This run uses the IHP SG13G2 PDK with a modified .lib file. The gates' delay, capacitance and power values were changed, so the results differ from those of the original IHP SG13G2. The other PDK files (.lef, .gds, wire RC) are unchanged.

### src/rtl/ppi_bus_ctrl_if.sv
// CPU-side bus of the 8255A core: strobes and write data in, output-latch
// loads, control word, direction bits and read-path select out.
interface ppi_bus_ctrl_if;
   logic       CS_n;
   logic       WR_n;
   logic       RD_n;
   logic [1:0] A;
   logic [7:0] D;
   logic [7:0] Din;
   logic       PAOutLd;
   logic       PBOutLd;
   logic       PCOutLd;
   logic [7:0] CtrlWord;
   logic       PADir;
   logic       PBDir;
   logic       PCUDir;
   logic       PCLDir;
   logic       RdEn;
   logic [1:0] RdSel;

   modport slave (
      input  CS_n, WR_n, RD_n, A, D,
      output Din, PAOutLd, PBOutLd, PCOutLd, CtrlWord,
             PADir, PBDir, PCUDir, PCLDir, RdEn, RdSel
   );

   modport master (
      output CS_n, WR_n, RD_n, A, D,
      input  Din, PAOutLd, PBOutLd, PCOutLd, CtrlWord,
             PADir, PBDir, PCUDir, PCLDir, RdEn, RdSel
   );
endinterface

### src/rtl/ppi_bus_ctrl.sv
// 8255A bus interface: synchronises the CPU write strobe, holds the mode-0
// control word, drives port latch loads and executes port C bit set/reset.
module ppi_bus_ctrl #(
   parameter logic [7:0] CTRL_RST = 8'h9B
) (
   input  logic           clk,
   input  logic           reset,
   ppi_bus_ctrl_if.slave  bus
);

   logic       wr_s1_q, wr_s1_d;
   logic       wr_s2_q, wr_s2_d;
   logic [1:0] cap_a_q, cap_a_d;
   logic [7:0] cap_d_q, cap_d_d;
   logic       cap_v_q, cap_v_d;
   logic [7:0] ctrl_q, ctrl_d;
   logic [7:0] pc_shadow_q, pc_shadow_d;
   logic [7:0] din_q, din_d;
   logic       pa_ld_q, pa_ld_d;
   logic       pb_ld_q, pb_ld_d;
   logic       pc_ld_q, pc_ld_d;
   logic       wr_rise;
   logic [7:0] bsr_img;

   always_comb begin
      wr_s1_d     = bus.WR_n;
      wr_s2_d     = wr_s1_q;
      cap_a_d     = cap_a_q;
      cap_d_d     = cap_d_q;
      cap_v_d     = cap_v_q;
      ctrl_d      = ctrl_q;
      pc_shadow_d = pc_shadow_q;
      din_d       = din_q;
      pa_ld_d     = 1'b1;
      pb_ld_d     = 1'b1;
      pc_ld_d     = 1'b1;
      wr_rise     = wr_s1_q & ~wr_s2_q;
      bsr_img     = pc_shadow_q;
      bsr_img[cap_d_q[3:1]] = cap_d_q[0];

      // Keep resampling while the strobe is low so the final sample wins.
      if (!wr_s1_q && !bus.CS_n) begin
         cap_a_d = bus.A;
         cap_d_d = bus.D;
         cap_v_d = 1'b1;
      end

      if (wr_rise && cap_v_q) begin
         cap_v_d = 1'b0;
         case (cap_a_q)
            2'b00: begin
               if (!ctrl_q[4]) begin
                  din_d   = cap_d_q;
                  pa_ld_d = 1'b0;
               end
            end
            2'b01: begin
               if (!ctrl_q[1]) begin
                  din_d   = cap_d_q;
                  pb_ld_d = 1'b0;
               end
            end
            2'b10: begin
               if (!ctrl_q[3] || !ctrl_q[0]) begin
                  pc_shadow_d = cap_d_q;
                  din_d       = cap_d_q;
                  pc_ld_d     = 1'b0;
               end
            end
            default: begin
               if (cap_d_q[7]) begin
                  // Only mode 0 exists, so the mode fields are forced to zero.
                  ctrl_d      = {1'b1, 2'b00, cap_d_q[4:3], 1'b0, cap_d_q[1:0]};
                  pc_shadow_d = 8'h00;
                  din_d       = 8'h00;
                  pa_ld_d     = 1'b0;
                  pb_ld_d     = 1'b0;
                  pc_ld_d     = 1'b0;
               end else begin
                  pc_shadow_d = bsr_img;
                  din_d       = bsr_img;
                  pc_ld_d     = 1'b0;
               end
            end
         endcase
      end
   end

   always_ff @(posedge clk or posedge reset) begin
      if (reset) begin
         wr_s1_q     <= 1'b1;
         wr_s2_q     <= 1'b1;
         cap_a_q     <= 2'b00;
         cap_d_q     <= 8'h00;
         cap_v_q     <= 1'b0;
         ctrl_q      <= CTRL_RST;
         pc_shadow_q <= 8'h00;
         din_q       <= 8'h00;
         pa_ld_q     <= 1'b1;
         pb_ld_q     <= 1'b1;
         pc_ld_q     <= 1'b1;
      end else begin
         wr_s1_q     <= wr_s1_d;
         wr_s2_q     <= wr_s2_d;
         cap_a_q     <= cap_a_d;
         cap_d_q     <= cap_d_d;
         cap_v_q     <= cap_v_d;
         ctrl_q      <= ctrl_d;
         pc_shadow_q <= pc_shadow_d;
         din_q       <= din_d;
         pa_ld_q     <= pa_ld_d;
         pb_ld_q     <= pb_ld_d;
         pc_ld_q     <= pc_ld_d;
      end
   end

   assign bus.Din      = din_q;
   assign bus.PAOutLd  = pa_ld_q;
   assign bus.PBOutLd  = pb_ld_q;
   assign bus.PCOutLd  = pc_ld_q;
   assign bus.CtrlWord = ctrl_q;
   assign bus.PADir    = ctrl_q[4];
   assign bus.PBDir    = ctrl_q[1];
   assign bus.PCUDir   = ctrl_q[3];
   assign bus.PCLDir   = ctrl_q[0];
   assign bus.RdEn     = ~bus.CS_n & ~bus.RD_n & bus.WR_n & (bus.A != 2'b11);
   assign bus.RdSel    = bus.A;

endmodule

### src/flat_wrapper.sv
// flat-port wrapper written by rule: the top's interface ports become plain ports
module ppi_bus_ctrl_flat 
#(
   parameter logic [7:0] CTRL_RST = 8'h9B
)
  (clk, reset, bus_CS_n, bus_WR_n, bus_RD_n, bus_A, bus_D, bus_Din, bus_PAOutLd, bus_PBOutLd, bus_PCOutLd, bus_CtrlWord, bus_PADir, bus_PBDir, bus_PCUDir, bus_PCLDir, bus_RdEn, bus_RdSel);
  ppi_bus_ctrl_if bus_i ();
  input  logic clk;
  input  logic reset;
  input wire logic [$bits(bus_i.CS_n)-1:0] bus_CS_n;
  input wire logic [$bits(bus_i.WR_n)-1:0] bus_WR_n;
  input wire logic [$bits(bus_i.RD_n)-1:0] bus_RD_n;
  input wire logic [$bits(bus_i.A)-1:0] bus_A;
  input wire logic [$bits(bus_i.D)-1:0] bus_D;
  output wire logic [$bits(bus_i.Din)-1:0] bus_Din;
  output wire logic [$bits(bus_i.PAOutLd)-1:0] bus_PAOutLd;
  output wire logic [$bits(bus_i.PBOutLd)-1:0] bus_PBOutLd;
  output wire logic [$bits(bus_i.PCOutLd)-1:0] bus_PCOutLd;
  output wire logic [$bits(bus_i.CtrlWord)-1:0] bus_CtrlWord;
  output wire logic [$bits(bus_i.PADir)-1:0] bus_PADir;
  output wire logic [$bits(bus_i.PBDir)-1:0] bus_PBDir;
  output wire logic [$bits(bus_i.PCUDir)-1:0] bus_PCUDir;
  output wire logic [$bits(bus_i.PCLDir)-1:0] bus_PCLDir;
  output wire logic [$bits(bus_i.RdEn)-1:0] bus_RdEn;
  output wire logic [$bits(bus_i.RdSel)-1:0] bus_RdSel;
  assign bus_i.CS_n = bus_CS_n;
  assign bus_i.WR_n = bus_WR_n;
  assign bus_i.RD_n = bus_RD_n;
  assign bus_i.A = bus_A;
  assign bus_i.D = bus_D;
  assign bus_Din = bus_i.Din;
  assign bus_PAOutLd = bus_i.PAOutLd;
  assign bus_PBOutLd = bus_i.PBOutLd;
  assign bus_PCOutLd = bus_i.PCOutLd;
  assign bus_CtrlWord = bus_i.CtrlWord;
  assign bus_PADir = bus_i.PADir;
  assign bus_PBDir = bus_i.PBDir;
  assign bus_PCUDir = bus_i.PCUDir;
  assign bus_PCLDir = bus_i.PCLDir;
  assign bus_RdEn = bus_i.RdEn;
  assign bus_RdSel = bus_i.RdSel;
  ppi_bus_ctrl #(.CTRL_RST(CTRL_RST)) u_core (.clk(clk), .reset(reset), .bus(bus_i));
endmodule
### config.mk
export PLATFORM = ihp-sg13g2
export DESIGN_NAME = ppi_bus_ctrl_flat
export DESIGN_NICKNAME = d
export VERILOG_FILES = /design/src/rtl/ppi_bus_ctrl_if.sv /design/src/rtl/ppi_bus_ctrl.sv /design/src/flat_wrapper.sv
export SDC_FILE = /design/constraint.sdc
export NUM_CORES = 1
export LEC_CHECK = 0
export BUFFER_PORTS_ARGS = -buffer_cell sg13g2_buf_4
export CORE_ASPECT_RATIO = 1.4
export CORE_UTILIZATION = 40
export CTS_CLUSTER_DIAMETER = 30
export DETAILED_ROUTE_END_ITERATION = 8
export GPL_ROUTABILITY_DRIVEN = 0
export LIB_FILES = /design/modified/sg13g2_stdcell_typ_1p20V_25C.lib
export PLACE_DENSITY = 0.6
export SLEW_MARGIN = 10
export SYNTH_ARGS = -nofsm -noshare
export SYNTH_HDL_FRONTEND = slang
export SYNTH_SLANG_ARGS = --single-unit
### constraint.sdc
create_clock -name clk -period 1.6 [get_ports clk]
set_clock_uncertainty 0.05 [all_clocks]
set_input_delay 0.32 -clock clk [delete_from_list [all_inputs] [get_ports clk]]
set_output_delay 0.32 -clock clk [all_outputs]
set_load 0.03 [all_outputs]
### ihp-sg13g2_excerpts/config.mk
# Some lines of ihp-sg13g2/config.mk
# The design's config.mk overrides what is set with ?=.
export DONT_USE_CELLS += \
sg13g2_lgcp_1 \
sg13g2_sighold \
sg13g2_slgcp_1 \
sg13g2_dfrbp_2
export MIN_ROUTING_LAYER    ?= Metal2
export MAX_ROUTING_LAYER    ?= Metal5
### ihp-sg13g2_excerpts/tech.lef
# Some lines of ihp-sg13g2/lef/sg13g2_tech.lef
LAYER Metal1
  TYPE ROUTING ;
  DIRECTION HORIZONTAL ;
  PITCH 0.42 ;
  WIDTH 0.16 ;
END Metal1
LAYER Metal2
  TYPE ROUTING ;
  DIRECTION VERTICAL ;
  PITCH 0.48 ;
  WIDTH 0.20 ;
END Metal2
LAYER Metal3
  TYPE ROUTING ;
  DIRECTION HORIZONTAL ;
  PITCH 0.42 ;
  WIDTH 0.20 ;
END Metal3
LAYER Metal4
  TYPE ROUTING ;
  DIRECTION VERTICAL ;
  PITCH 0.48 ;
  WIDTH 0.20 ;
END Metal4
LAYER Metal5
  TYPE ROUTING ;
  DIRECTION HORIZONTAL ;
  PITCH 0.42 ;
  WIDTH 0.20 ;
END Metal5
# Some lines of ihp-sg13g2/lef/sg13g2_stdcell.lef
SITE CoreSite
  CLASS CORE ;
  SIZE 0.48 BY 3.78 ;
END CoreSite
### ihp-sg13g2_excerpts/setRC.tcl
# Some lines of ihp-sg13g2/setRC.tcl
# kohm/um and pF/um, for estimates until the routed wires are extracted.
set_layer_rc -layer Metal2 -resistance 2.53519E-03 -capacitance 1.69121E-04
set_layer_rc -layer Metal3 -resistance 1.54329E-03 -capacitance 1.82832E-04
set_layer_rc -layer Metal4 -resistance 6.31424E-04 -capacitance 1.66454E-04
set_layer_rc -layer Metal5 -resistance 6.84051E-04 -capacitance 8.57431E-05
set_wire_rc -signal -resistance 2.07259E-03 -capacitance 1.73072E-04
set_wire_rc -clock -resistance 2.48603E-03 -capacitance 1.44812E-04
### ihp-sg13g2_excerpts/modified/cells.lib
/* modified .lib: these are not the original PDK's values */
/* An excerpt, not the whole library; the values are the modified ones that the flow read. Cells:
   for some kinds of gate, the type with the most total area after synthesis of run 1. Some cells of
   the worst setup path after layout of run 1 are included. Delay tables are given for some arcs of
   that path, cut to the rows and columns near its slews and loads. Where several tables fit an
   arc's edges, the slowest sets its delay; tables that set no delay on this path are left out. The
   other tables are samples, cut to their first index points. Everything else is left out. */
/* /design/modified/sg13g2_stdcell_typ_1p20V_25C.lib (modified) */
library (sg13g2_stdcell_typ_1p20V_25C) {
  delay_model : table_lookup;
  capacitive_load_unit (1,pf);
  leakage_power_unit : "1pW";
  time_unit : "1ns";
  voltage_unit : "1V";
  input_threshold_pct_fall : 50;
  input_threshold_pct_rise : 50;
  nom_voltage : 1.2;
  output_threshold_pct_fall : 50;
  output_threshold_pct_rise : 50;
  slew_lower_threshold_pct_fall : 20;
  slew_lower_threshold_pct_rise : 20;
  slew_upper_threshold_pct_fall : 80;
  slew_upper_threshold_pct_rise : 80;
  power_lut_template (POWER_7x7ds1) {
    variable_1 : input_transition_time;
    variable_2 : total_output_net_capacitance;
  }
  lu_table_template (TIMING_DELAY_7x7ds1) {
    variable_1 : input_net_transition;
    variable_2 : total_output_net_capacitance;
  }
  power_lut_template (passive_POWER_7x1ds1) {
    variable_1 : input_transition_time;
  }
  cell (sg13g2_a21oi_1) {
    area : 9.072;
    cell_leakage_power : 199.19;
    pin (Y) {
      direction : "output";
      function : "!((A1*A2)+B1)";
      timing () {
        related_pin : "A1";
        timing_sense : negative_unate;
        timing_type : combinational;
        cell_rise (TIMING_DELAY_7x7ds1) {
          index_1 ("0.0186, 0.0966");
          index_2 ("0.001, 0.0234, 0.039");
          values ( \
            "0.0666125, 0.253758, 0.381605", \
            "0.10316, 0.29985, 0.428299" \
          );
        }
      }
    }
    pin (A1) {
      direction : "input";
      capacitance : 0.00430991;
    }
    pin (A2) {
      direction : "input";
      capacitance : 0.00436077;
    }
    pin (B1) {
      direction : "input";
      capacitance : 0.00411595;
    }
  }
  cell (sg13g2_and3_1) {
    area : 12.7008;
    cell_leakage_power : 178.928;
    pin (X) {
      direction : "output";
      function : "(A*B*C)";
      timing () {
        related_pin : "A";
        timing_sense : positive_unate;
        timing_type : combinational;
        cell_rise (TIMING_DELAY_7x7ds1) {
          index_1 ("0.0186, 0.0966, 0.174");
          index_2 ("0.001, 0.0234, 0.039");
          values ( \
            "0.0961934, 0.177094, 0.224134", \
            "0.130219, 0.211665, 0.259014", \
            "0.154988, 0.238077, 0.285449" \
          );
        }
      }
    }
    pin (A) {
      direction : "input";
      capacitance : 0.00329644;
    }
    pin (B) {
      direction : "input";
      capacitance : 0.00326873;
    }
    pin (C) {
      direction : "input";
      capacitance : 0.00327922;
    }
  }
  cell (sg13g2_buf_1) {
    area : 7.2576;
    cell_leakage_power : 166.579;
    pin (X) {
      direction : "output";
      function : "A";
      timing () {
        related_pin : "A";
        timing_sense : positive_unate;
        timing_type : combinational;
        cell_rise (TIMING_DELAY_7x7ds1) {
          index_1 ("0.0186, 0.0966, 0.174");
          index_2 ("0.001, 0.0234, 0.039");
          values ( \
            "0.056162, 0.130306, 0.179547", \
            "0.093761, 0.168628, 0.217949", \
            "0.11728, 0.19298, 0.242208" \
          );
        }
      }
    }
    pin (A) {
      direction : "input";
      capacitance : 0.00230866;
    }
  }
  cell (sg13g2_dfrbpq_1) {
    area : 48.9888;
    cell_leakage_power : 939.349;
    pin (Q) {
      direction : "output";
      function : "IQ";
      timing () {
        related_pin : "CLK";
        timing_sense : non_unate;
        timing_type : rising_edge;
        cell_fall (TIMING_DELAY_7x7ds1) {
          index_1 ("0.0186, 0.0966");
          index_2 ("0.001, 0.0234");
          values ( \
            "0.138857, 0.188206", \
            "0.172705, 0.222168" \
          );
        }
      }
    }
    pin (CLK) {
      direction : "input";
      capacitance : 0.00296356;
      internal_power () {
        rise_power (passive_POWER_7x1ds1) {
          index_1 ("0.0186, 0.0966, 0.174");
          values ( \
            "0.00872697, 0.0084218, 0.00844265" \
          );
        }
      }
    }
    pin (D) {
      direction : "input";
      capacitance : 0.00151899;
    }
    pin (RESET_B) {
      direction : "input";
      capacitance : 0.00544273;
    }
    ff (IQ,IQN) {
      clear : "RESET_B'";
      clocked_on : "CLK";
      next_state : "D";
    }
  }
  cell (sg13g2_inv_1) {
    area : 5.4432;
    cell_leakage_power : 147.427;
    pin (Y) {
      direction : "output";
      function : "!(A)";
    }
    pin (A) {
      direction : "input";
      capacitance : 0.00338359;
    }
  }
  cell (sg13g2_inv_2) {
    area : 7.2576;
    pin (Y) {
      direction : "output";
      function : "!(A)";
      timing () {
        related_pin : "A";
        timing_sense : negative_unate;
        timing_type : combinational;
        cell_rise (TIMING_DELAY_7x7ds1) {
          index_1 ("0.0966, 0.174");
          index_2 ("0.001, 0.0468");
          values ( \
            "0.028614, 0.107709", \
            "0.0351275, 0.136089" \
          );
        }
      }
    }
    pin (A) {
      direction : "input";
      capacitance : 0.00669636;
    }
  }
  cell (sg13g2_mux2_1) {
    area : 18.144;
    cell_leakage_power : 453.264;
    pin (X) {
      direction : "output";
      function : "(!S*A0)+(S*A1)";
      timing () {
        related_pin : "A0";
        timing_sense : positive_unate;
        timing_type : combinational;
        cell_rise (TIMING_DELAY_7x7ds1) {
          index_1 ("0.0186, 0.0966, 0.174");
          index_2 ("0.001, 0.0234");
          values ( \
            "0.10809, 0.204709", \
            "0.156678, 0.253753", \
            "0.189742, 0.288039" \
          );
        }
      }
      internal_power () {
        related_pin : "S";
        rise_power (POWER_7x7ds1) {
          index_1 ("0.0186, 0.0966, 0.174");
          index_2 ("0.001, 0.0234, 0.039");
          values ( \
            "0.00680758, 0.00709303, 0.00711365", \
            "0.00673907, 0.00701005, 0.00705385", \
            "0.00671567, 0.00693355, 0.00697975" \
          );
        }
      }
    }
    pin (A0) {
      direction : "input";
      capacitance : 0.00275274;
    }
    pin (A1) {
      direction : "input";
      capacitance : 0.00285576;
    }
    pin (S) {
      direction : "input";
      capacitance : 0.00499981;
    }
  }
  cell (sg13g2_nand2_1) {
    area : 7.2576;
    cell_leakage_power : 211.239;
    pin (Y) {
      direction : "output";
      function : "!(A*B)";
    }
    pin (A) {
      direction : "input";
      capacitance : 0.00288593;
    }
    pin (B) {
      direction : "input";
      capacitance : 0.00297812;
    }
  }
  cell (sg13g2_nand3b_1) {
    area : 12.7008;
    pin (Y) {
      direction : "output";
      function : "!(!A_N*B*C)";
      timing () {
        related_pin : "A_N";
        timing_sense : positive_unate;
        timing_type : combinational;
        cell_fall (TIMING_DELAY_7x7ds1) {
          index_1 ("0.0186, 0.0966");
          index_2 ("0.001, 0.0234");
          values ( \
            "0.0639644, 0.179808", \
            "0.0904756, 0.206335" \
          );
        }
      }
    }
    pin (A_N) {
      direction : "input";
      capacitance : 0.00222256;
    }
    pin (B) {
      direction : "input";
      capacitance : 0.00297309;
    }
    pin (C) {
      direction : "input";
      capacitance : 0.00298984;
    }
  }
  cell (sg13g2_nor2_1) {
    area : 7.2576;
    cell_leakage_power : 119.41;
    pin (Y) {
      direction : "output";
      function : "!(A+B)";
      timing () {
        related_pin : "A";
        timing_sense : negative_unate;
        timing_type : combinational;
        cell_rise (TIMING_DELAY_7x7ds1) {
          index_1 ("0.0186, 0.0966, 0.174");
          index_2 ("0.001, 0.0234, 0.039");
          values ( \
            "0.0453037, 0.18675, 0.283712", \
            "0.0708594, 0.220363, 0.317651", \
            "0.0847454, 0.249692, 0.34822" \
          );
        }
      }
    }
    pin (A) {
      direction : "input";
      capacitance : 0.00352719;
    }
    pin (B) {
      direction : "input";
      capacitance : 0.00338611;
    }
  }
  cell (sg13g2_o21ai_1) {
    area : 9.072;
    cell_leakage_power : 276.075;
    pin (Y) {
      direction : "output";
      function : "!((A1+A2)*B1)";
      timing () {
        related_pin : "A2";
        timing_sense : negative_unate;
        timing_type : combinational;
        cell_rise (TIMING_DELAY_7x7ds1) {
          index_1 ("0.0186, 0.0966");
          index_2 ("0.001, 0.0234");
          values ( \
            "0.0848015, 0.313728", \
            "0.127451, 0.365388" \
          );
        }
      }
      timing () {
        related_pin : "B1";
        timing_sense : negative_unate;
        timing_type : combinational;
        when : "(!A1 * A2)";
        cell_fall (TIMING_DELAY_7x7ds1) {
          index_1 ("0.0186, 0.0966, 0.174");
          index_2 ("0.001, 0.0234");
          values ( \
            "0.0442721, 0.18186", \
            "0.0744121, 0.239112", \
            "0.0904169, 0.288054" \
          );
        }
      }
      internal_power () {
        related_pin : "B1";
        rise_power (POWER_7x7ds1) {
          index_1 ("0.0186, 0.0966");
          index_2 ("0.001, 0.0234, 0.039");
          values ( \
            "0.00117378, 0.00152972, 0.00152444", \
            "0.00106748, 0.00136613, 0.00139314" \
          );
        }
      }
    }
    pin (A1) {
      direction : "input";
      capacitance : 0.00370871;
    }
    pin (A2) {
      direction : "input";
      capacitance : 0.00367466;
    }
    pin (B1) {
      direction : "input";
      capacitance : 0.00353059;
    }
  }
  cell (sg13g2_or3_1) {
    area : 12.7008;
    cell_leakage_power : 164.596;
    pin (X) {
      direction : "output";
      function : "(A+B+C)";
      timing () {
        related_pin : "B";
        timing_sense : positive_unate;
        timing_type : combinational;
        cell_fall (TIMING_DELAY_7x7ds1) {
          index_1 ("0.0186, 0.0966, 0.174");
          index_2 ("0.0234, 0.039, 0.0648, 0.108");
          values ( \
            "0.233558, 0.277073, 0.345206, 0.45633", \
            "0.266256, 0.31024, 0.378243, 0.489397", \
            "0.292107, 0.336381, 0.404755, 0.516014" \
          );
        }
      }
    }
    pin (A) {
      direction : "input";
      capacitance : 0.00290554;
    }
    pin (B) {
      direction : "input";
      capacitance : 0.00283095;
    }
    pin (C) {
      direction : "input";
      capacitance : 0.00269145;
    }
  }
  cell (sg13g2_tiehi) {
    area : 7.2576;
    cell_leakage_power : 118.455;
    pin (L_HI) {
      direction : "output";
      function : "1";
    }
  }
}
Results with the modified .lib:
== The excerpt's cells in the synthesized netlist of run 1 ==
Instances and area
  dfrbpq_1: number 36, total area 1763.6 µm²
  mux2_1: number 21, total area 381.0 µm²
  o21ai_1: number 24, total area 217.7 µm²
  nand2_1: number 21, total area 152.4 µm²
  inv_1: number 17, total area 92.5 µm²
  buf_1: number 12, total area 87.1 µm²
  nor2_1: number 12, total area 87.1 µm²
  a21oi_1: number 8, total area 72.6 µm²
  and3_1: number 5, total area 63.5 µm²
  nand3b_1: number 4, total area 50.8 µm²
  or3_1: number 3, total area 38.1 µm²
  inv_2: number 1, total area 7.3 µm²
  tiehi: number 1, total area 7.3 µm²
  other types (18): number 40, total area 468.0 µm²
  all cells: number 205, total area 3489.0 µm²

== Slew, load and delay along the final worst setup path of run 1 ==
With extracted wires. A load is pins plus wire; the timer also models wire resistance, so a delay can differ from the table's value at that load.
Start of the path
  kind: reg-to-reg
  clock arrival at the launching flip-flop: 0.2564 ns
Arc by arc
  dfrbpq_1: arc CLK -> Q, edge in and out rise -> fall, input wire delay 0.0000 ns, slew at the input 0.0432 ns, fanout 4, load 0.0179 pF, cell delay 0.1867 ns, output arrival 0.4431 ns
  nand3b_1: arc A_N -> Y, edge in and out fall -> fall, input wire delay 0.0001 ns, slew at the input 0.0564 ns, fanout 4, load 0.0170 pF, cell delay 0.1594 ns, output arrival 0.6026 ns
  or3_1: arc B -> X, edge in and out fall -> fall, input wire delay 0.0001 ns, slew at the input 0.1354 ns, fanout 8, load 0.0397 pF, cell delay 0.3247 ns, output arrival 0.9275 ns
  inv_2: arc A -> Y, edge in and out fall -> rise, input wire delay 0.0008 ns, slew at the input 0.1598 ns, fanout 7, load 0.0320 pF, cell delay 0.0995 ns, output arrival 1.0278 ns
  buf_1: arc A -> X, edge in and out rise -> rise, input wire delay 0.0001 ns, slew at the input 0.0851 ns, fanout 5, load 0.0244 pF, cell delay 0.1659 ns, output arrival 1.1938 ns
  o21ai_1: arc B1 -> Y, edge in and out rise -> fall, input wire delay 0.0001 ns, slew at the input 0.1195 ns, fanout 1, load 0.0055 pF, cell delay 0.1139 ns, output arrival 1.3078 ns
  o21ai_1: arc A2 -> Y, edge in and out fall -> rise, input wire delay 0.0000 ns, slew at the input 0.0929 ns, fanout 1, load 0.0017 pF, cell delay 0.1329 ns, output arrival 1.4407 ns
End of the path
  data arrival time: 1.4407 ns
  required time: 1.6924 ns
  slack: 0.2517 ns

Results with the modified .lib:
==> results of run 1 <==
==> metrics by stage <==
stage	setup slack, ns	util, %
floorplan	0.3941	-
detailed placement	0.2395	47.85
finish	0.2517	49.69
global route	0.07833	49.69
CTS	0.2625	49.69
global placement	0.3084	47.85
==> kinds of logic after synthesis <==
group | synth area share (%)
simple gates | 17.79
compound gates | 10.87
buf+inv | 8.893
flops | 50.55
mux | 11.49
other cells | 0.4160
==> area by class of cell <==
| cell class | count | area [um2] | share of cell area [%] |
|---|---|---|---|
| flip-flops and latches | 36 | 1764 | 42.86 |
| multi-input cells | 129 | 1401 | 34.04 |
| repair buffers | 52 | 669.5 | 16.27 |
| clock buffers | 9 | 130.6 | 3.175 |
| inverters | 18 | 99.79 | 2.425 |
| tie cells | 4 | 29.03 | 0.7055 |
| clock inverters | 4 | 21.77 | 0.5291 |
==> worst max-delay path, delay by kind of cell (launching register included) <==
family	cells	cell delay, ns
compound gates	2	0.24
flops	1	0.19
simple gates	2	0.48
buf+inv	2	0.27
==> worst max-delay path by stage <==
| stage | end | cells after the start | slack (ns) |
|---|---|---|---|
| 6_report | u_core.pc_shadow_q[2]$_DFFE_PP0P_ | 6 | 0.25 |
| 2_1_floorplan | bus_RdEn | 2 | 0.39 |
| 5_1_grt | u_core.pc_shadow_q[6]$_DFFE_PP0P_ | 6 | 0.08 |
| 4_1_cts | u_core.pc_shadow_q[6]$_DFFE_PP0P_ | 6 | 0.26 |
| 3_5_place_dp | u_core.pc_shadow_q[2]$_DFFE_PP0P_ | 6 | 0.24 |
| 3_3_place_gp | u_core.pc_shadow_q[6]$_DFFE_PP0P_ | 6 | 0.31 |
==> sequential cells by signal, summed over array words and instances (netlist names), 2 cells and up <==
| signal | flops |
|---|---|
| u_core.bus.CtrlWord | 4 |
| u_core.bus.Din | 8 |
| u_core.pc_shadow_q | 8 |
| u_core.cap_d_q | 8 |
| u_core.cap_a_q | 2 |
==> per-layer routing <==
metal	GRT usage (%)	share of wire, %	up-vias	wire (um)
Metal5	0	0	-	0
Metal4	0	2.2	0	133
Metal3	8.309	42	34	2534
Metal2	14.05	55	607	3320
Metal1	-	-	796	-
==> placed cells by master (no fill, tap or decap), drive strengths merged <==
| master | n |
|---|---|
| nor2 | 14 |
| a22oi | 2 |
| nor4 | 1 |
| tiehi | 1 |
| a221oi | 2 |
| nand2 | 22 |
| and3 | 5 |
| or3 | 3 |
| dfrbpq | 36 |
| a21o | 3 |
| inv | 22 |
| o21ai | 24 |
| nor3 | 4 |
| nand3b | 4 |
| and4 | 1 |
| mux2 | 22 |
| nand3 | 3 |
| nand2b | 2 |
| nor2b | 7 |
| tielo | 3 |
| a21oi | 8 |
| buf | 61 |
| and2 | 2 |
==> power breakdown <==
group / internal [mW] / total [mW] / switching (mW)
Sequential: 1.24 / 1.36 / 0.122
Clock: 0.154 / 0.369 / 0.215
Combinational: 0.296 / 0.732 / 0.436
Total: 1.69 / 2.46 / 0.773
==> flow_summary.yaml, run 1 <==
clock_tree:
  cts_resized: 0
  clockBufferDepth: 2
  postCtsHoldBufs: 0
  tritoncts: "done"
  numCtsBuffers: 9
  clk_pin_slew_worst_paths_ns: 0.05
  cts.sinks: 36
  htree_levels: 3
  cts_setup_buffers: 0
  clk_latency_ns: 0.26
  root_buffer: "buf_4"
floorplan:
  num_rows: 28
  die_h_um: 145.5
  io_pins: 41
  core_um2: 8281
  start_util_pct: 42.13
  die_w_um: 113.9
  die-area_um2: 16580
  taps: 0
yosys:
  ys_seq_area_share_pct: 50.55
  yosysWarnings: 1
  syn_avg_cell_area_um2: 17.02
  synthTopCellsByArea: "dfrbpq_1 (51%), mux2_1 (11%), o21ai_1 (6.2%)"
  synth_seq_cells: 36
  yosysMostFrequentCell: "dfrbpq_1"
  synth_top_area_share_pct: 50.55
  yosysUniqueCellTypes: 31
  synth-main-ff-cell: "dfrbpq_1"
  netlist_instances: 205
  synth.top_cells.by_count: "dfrbpq_1 (36), o21ai_1 (24), mux2_1 (21), nand2_1 (21), inv_1 (17)"
  syn_area_um2: 3489
  yosys.area.top_type: "dfrbpq_1"
routing:
  wl_um: 5988
  drc: 0
  vias_per_cell: 5.702
  antenna_left: 0
  drt-initial-drc-count: 80
  vias: 1437
  drt-pass1-iter-count: 4
  wl_per_cell_um: 23.76
place:
  io_buffers: 36
  placed_area_um2: 3963
  dp_hpwl_um: 4717
  dp.cells: 239
pwr:
  p_total_mw: 2.460
  powerDensity_nw_per_um2: 597.7
  ir_drop_mv: 3.018
  p_leak_nw: 561.7
worst_setup_path:
  crit_path_cell_trace: "nand3b_1, or3_1, inv_2, buf_1, o21ai_1, o21ai_1"
  slowest_delay_ns: 0.32
  arrival_ns: 1.44
  critPathCaptureType: "register"
  path_class: "register to register"
  setup.worst_path.start: "u_core.wr_s1_q$_DFF_PP1_"
  reg2reg_to: "u_core.pc_shadow_q[2]$_DFFE_PP0P_"
  r2r-start: "u_core.wr_s1_q$_DFF_PP1_"
  critical_path_peak_fanout: 8
  cpMostUsedCell: "o21ai_1"
  start_kind: "register"
  cpMaxStageDelayCell: "or3_1"
  required_ns: 1.69
  reg2regPathDepth: 6
  r2r_slack_ns: 0.25
cells_and_area:
  diodes: 0
  fin_nets: 265
  drive_gt1_share_pct: 23.02
  fin_cells: 252
  areaGrowthSynthToFinish_pct: 17.94
  fillerInstances: 492
  fin_area_um2: 4115
global_routing:
  grt_pass1_vias: 1476
  grt_pass1_wl_um: 9619
  grt_max_degree: 9
  grt_usage_pct: 5.466
  grt-ovfl-total: 0
  antenna_found_initial: 0
hold_path:
  worstHoldPathCells: 2
  whs_endpoint: "u_core.wr_s1_q$_DFF_PP1_"
  hold_start: "bus_WR_n"
  min_path_type: "primary input to register"
timing:
  fin_hold_ws_ns: 0.1415
  fmax_mhz: 741.7
  slew_violations: 0
  worst_pin_slew_ns: 0.3882
  hold_viol: 0
  setup_viol: 0
  drv_fanout: 0
  rsz0062_at_grt: "false"
  fin_crit_ns: 1.348
  slew_headroom_pct: 84.52
  setup_tns_ns: 0
  timing.final.crit_share_pct: 84.27
status:
  status: "complete, no violations"
flow_run:
  drv_cap: 0
Power figures use the tool's default switching activity.
==> run 2, diff against run 1 <==
- clock period: 1.6 -> 1.3 ns (I/O delays scaled with it)
Results with the modified .lib:
==> flow_summary.yaml, run 2 (same netlist as run 1, synthesis figures left out) <==
timing:
  setup_tns_ns: 0
  slew_violations: 0
  fmax_mhz: 834.0
  hold_viol: 0
  worst_pin_slew_ns: 0.2163
  worst_slack_ns: 0.1009
  rsz0062_at_grt: "false"
  slew_headroom_pct: 91.37
  fin_hold_ws_ns: 0.07475
  fin_crit_ns: 1.199
  drv_fanout: 0
  timing.final.crit_share_pct: 92.24
  setup_viol: 0
clock_tree:
  root_buffer: "buf_4"
  htree_levels: 3
  tritoncts: "done"
  clk_latency_ns: 0.27
  clockBufferDepth: 2
  cts.sinks: 36
  postCtsHoldBufs: 0
  numCtsBuffers: 9
  clk_pin_slew_worst_paths_ns: 0.05
global_routing:
  grt_usage_pct: 5.565
  grt_max_degree: 9
  grt_pass1_vias: 1572
  grt-ovfl-total: 0
  antenna_found_initial: 0
  grt_pass1_wl_um: 9763
cells_and_area:
  fin_area_um2: 4191
  final_util_pct: 50.61
  diodes: 0
  fin_cells: 262
  fin_nets: 275
  final_cell_mix: "buf_4 (45), dfrbpq_1 (36), o21ai_1 (24)"
  final_common_cell: "buf_4"
  fillerInstances: 508
  final-seq-area_um2: 1764
  multi_input_area_um2: 1403
  areaGrowthSynthToFinish_pct: 20.12
  drive_gt1_share_pct: 24.05
worst_setup_path:
  r2r-start: "u_core.cap_a_q[0]$_DFFE_PP0P_"
  path_class: "register to register"
  slowest_delay_ns: 0.24
  reg2reg_to: "u_core.bus.Din[3]$_DFFE_PP0P_"
  arrival_ns: 1.31
  r2r_slack_ns: 0.10
  cpMaxStageDelayCell: "mux2_1"
  required_ns: 1.41
  setup.worst_path.start: "u_core.cap_a_q[0]$_DFFE_PP0P_"
  critical_path_peak_fanout: 8
  critPathCaptureType: "register"
  cpMostUsedCell: "mux2_1"
  crit_path_cell_trace: "mux2_1, mux2_2, nand2_2, mux2_1"
  start_kind: "register"
  reg2regPathDepth: 4
routing:
  vias_per_cell: 5.588
  wl_metal2_um: 3323
  drt-pass1-iter-count: 4
  wl_per_cell_um: 22.77
  drt-initial-drc-count: 79
  route.metal4.wl_um: 98
  wl_um: 5965
  vias: 1464
  metal3_length_um: 2543
  antenna_left: 0
  drc: 0
hold_path:
  worstHoldPathCells: 2
  min_path_type: "primary input to register"
  whs_endpoint: "u_core.wr_s1_q$_DFF_PP1_"
  hold_start: "bus_WR_n"
floorplan:
  die_w_um: 113.9
  num_rows: 28
  start_util_pct: 42.13
  die_h_um: 145.5
  die-area_um2: 16580
  taps: 0
  core_um2: 8281
  io_pins: 41
place:
  placed_area_um2: 4032
  dp.cells: 249
  place_ws_ns: 0.09608
  dp_hpwl_um: 4732
  io_buffers: 36
pwr:
  p_leak_nw: 543.4
  powerDensity_nw_per_um2: 721.3
  ir_drop_mv: 7.437
  p_total_mw: 3.023
flow_run:
  drv_cap: 0
status:
  status: "complete, no violations"
run 2: cell count changes in the layout (fill, tap and decap cells not counted):
cell   delta
buf_1     +6
buf_2     +5
or3_2     +1
or3_1     -1
buf_4     -1
run 2: final cells by class:
type | instances | area share, %
clock buffers | 9 | 3.117
repair buffers | 62 | 17.75
clock inverters | 4 | 0.5195
tie cells | 4 | 0.6926
inverters | 18 | 2.381
flip-flops and latches | 36 | 42.08
multi-input cells | 129 | 33.46
run 2: power by group:
part | switching, mW | internal [mW]
combinational | 0.548 | 0.372
clock | 0.258 | 0.190
sequential | 0.134 | 1.52
run 2: metal layers:
layer	vias up	part of all wire, %	global-route usage [%]
Metal4	0	1.6	0
Metal1	821	-	-
Metal3	17	43	8.398
Metal2	626	56	14.38
Metal5	-	0	0
run 2: critical path, delay by kind of cell, from the launching register on:
kind / cells / cell delay (ns)
AND/OR/NAND/NOR: 1 / 0.11
flip-flops: 1 / 0.21
multiplexers: 3 / 0.72
run 2: how the worst max path moves through the flow:
stage                                               endpoint  cells after the start
after floorplan                u_core.bus.Din[0]$_DFFE_PP0P_                      5
after global placement         u_core.bus.Din[1]$_DFFE_PP0P_                      5
after global routing      u_core.bus.CtrlWord[1]$_DFFE_PP1P_                      4
after CTS                  u_core.pc_shadow_q[1]$_DFFE_PP0P_                      5
after detailed placement   u_core.pc_shadow_q[1]$_DFFE_PP0P_                      5
final                          u_core.bus.Din[3]$_DFFE_PP0P_                      4
run 2: repair_timing:
action / 4_1_cts / 5_1_grt
resized for setup: 0 / 4
setup buffers: 0 / 0
endpoints found under the setup margin: 0 / 5
==> run 3, diff against run 2 <==
- CELL_PAD_IN_SITES_DETAIL_PLACEMENT: default -> 0
- CELL_PAD_IN_SITES_GLOBAL_PLACEMENT: default -> 1
- PLACE_DENSITY: 0.6 -> 0.73
Results with the modified .lib:
==> flow_summary.yaml, run 3 (same netlist as run 1, synthesis figures left out) <==
routing:
  drt-pass1-iter-count: 4
  antenna_left: 0
  wl_um: 6208
  vias: 1481
  drt-initial-drc-count: 57
  wl_per_cell_um: 23.88
  drc: 0
  vias_per_cell: 5.696
pwr:
  powerDensity_nw_per_um2: 722.1
  ir_drop_mv: 3.865
  p_leak_nw: 549.4
global_routing:
  grt-ovfl-total: 0
  grt_max_degree: 9
  antenna_found_initial: 0
  grt_pass1_wl_um: 9864
  grt_usage_pct: 5.708
  grt_pass1_vias: 1505
cells_and_area:
  fin_nets: 273
  diodes: 0
  areaGrowthSynthToFinish_pct: 20.80
  fillerInstances: 495
  drive_gt1_share_pct: 24.62
  final_cell_mix: "buf_4 (45), dfrbpq_1 (34), o21ai_1 (24)"
  fin_area_um2: 4215
  final_common_cell: "buf_4"
place:
  placed_area_um2: 4046
  dp_hpwl_um: 4972
  io_buffers: 36
clock_tree:
  clk_pin_slew_worst_paths_ns: 0.05
  numCtsBuffers: 9
  tritoncts: "done"
  clockBufferDepth: 2
  cts.sinks: 36
  cts_setup_buffers: 0
  root_buffer: "buf_4"
  cts_resized: 0
  clk_latency_ns: 0.26
  postCtsHoldBufs: 0
  htree_levels: 3
timing:
  drv_fanout: 0
  setup_tns_ns: 0
  fin_crit_ns: 1.211
  hold_viol: 0
  setup_viol: 0
  slew_violations: 0
  fmax_mhz: 825.9
  timing.final.crit_share_pct: 93.13
  slew_headroom_pct: 92.62
  worst_pin_slew_ns: 0.1852
  rsz0062_at_grt: "false"
worst_setup_path:
  start_kind: "register"
  path_class: "register to register"
  required_ns: 1.41
  critPathCaptureType: "register"
  arrival_ns: 1.32
  critical_path_peak_fanout: 8
floorplan:
  core_um2: 8281
  taps: 0
  io_pins: 41
  die_h_um: 145.5
  start_util_pct: 42.13
  num_rows: 28
  die-area_um2: 16580
  die_w_um: 113.9
flow_run:
  drv_cap: 0
status:
  status: "complete, no violations"
hold_path:
  min_path_type: "primary input to register"
==> run 3: changes by cell type in the layout (fill, tap and decap cells not counted), sizes merged <==
| cell | previous run | this run |
|---|---|---|
| buf | 71 | 69 |
==> run 3: per-stage QoR <==
stage / total power, mW / hold WS, ns / util (%) / setup slack, ns / instances
6_report: 3.044 / 0.07143 / 50.90 / 0.08927 / 260
5_1_grt: 3.242 / 0.03535 / 50.90 / 0.005647 / 260
4_1_cts: 3.075 / 0.05508 / 50.70 / 0.07678 / 260
3_5_place_dp: 2.620 / 0.1694 / 48.86 / 0.08349 / 247
3_3_place_gp: 2.605 / 0.1622 / 48.86 / 0.08371 / 247
2_1_floorplan: 2.280 / 0.1504 / - / 0.1428 / 207
==> run 3: final timing paths <==
| check | from | endpoint | slack, ns | cells past startpoint |
|---|---|---|---|---|
| setup / recovery | u_core.cap_d_q[3]$_DFFE_PP0P_ | u_core.bus.Din[0]$_DFFE_PP0P_ | 0.09 | 4 |
| hold / removal | bus_WR_n | u_core.wr_s1_q$_DFF_PP1_ | 0.07 | 2 |
| setup reg to reg | u_core.cap_d_q[3]$_DFFE_PP0P_ | u_core.bus.Din[0]$_DFFE_PP0P_ | 0.09 | 4 |
| hold reg to reg | u_core.wr_s1_q$_DFF_PP1_ | u_core.wr_s2_q$_DFF_PP1_ | 0.17 | 0 |
| max in group asynchronous | reset | u_core.bus.CtrlWord[3]$_DFFE_PP1P_ | 0.64 | 4 |
| min in group asynchronous | reset | u_core.cap_d_q[5]$_DFFE_PP0P_ | 0.27 | 2 |
==> run 3: per-layer routing <==
layer / GRT usage [%] / vias up / wire [um] / part of all wire (%)
Metal1: - / 811 / - / -
Metal2: 15.05 / 639 / 3535 / 57
Metal3: 8.376 / 31 / 2516 / 41
Metal5: 0 / - / 0 / 0
Metal4: 0 / 0 / 155 / 2.5
==> run 3: worst max-delay path: stages, from the launching register on <==
cell and delay [ns]:
dfrbpq_1 0.21, nor3_1 0.18, mux2_1 0.31, a21o_1 0.19, mux2_1 0.16
==> run 3: cell type report <==
| type | instances | area (um2) | area share, % |
|---|---|---|---|
| Multi-Input combinational cell | 129 | 1406 | 33.36 |
| Tie cell | 4 | 29.03 | 0.6888 |
| Sequential cell | 36 | 1767 | 41.93 |
| Clock buffer | 9 | 130.6 | 3.099 |
| Timing Repair Buffer | 60 | 754.8 | 17.91 |
| Inverter | 18 | 105.2 | 2.497 |
| Clock inverter | 4 | 21.77 | 0.5166 |
==> run 3: power by group <==
group | internal [mW] | switching (mW)
clock | 0.190 | 0.259
combinational | 0.373 | 0.550
sequential | 1.52 | 0.147
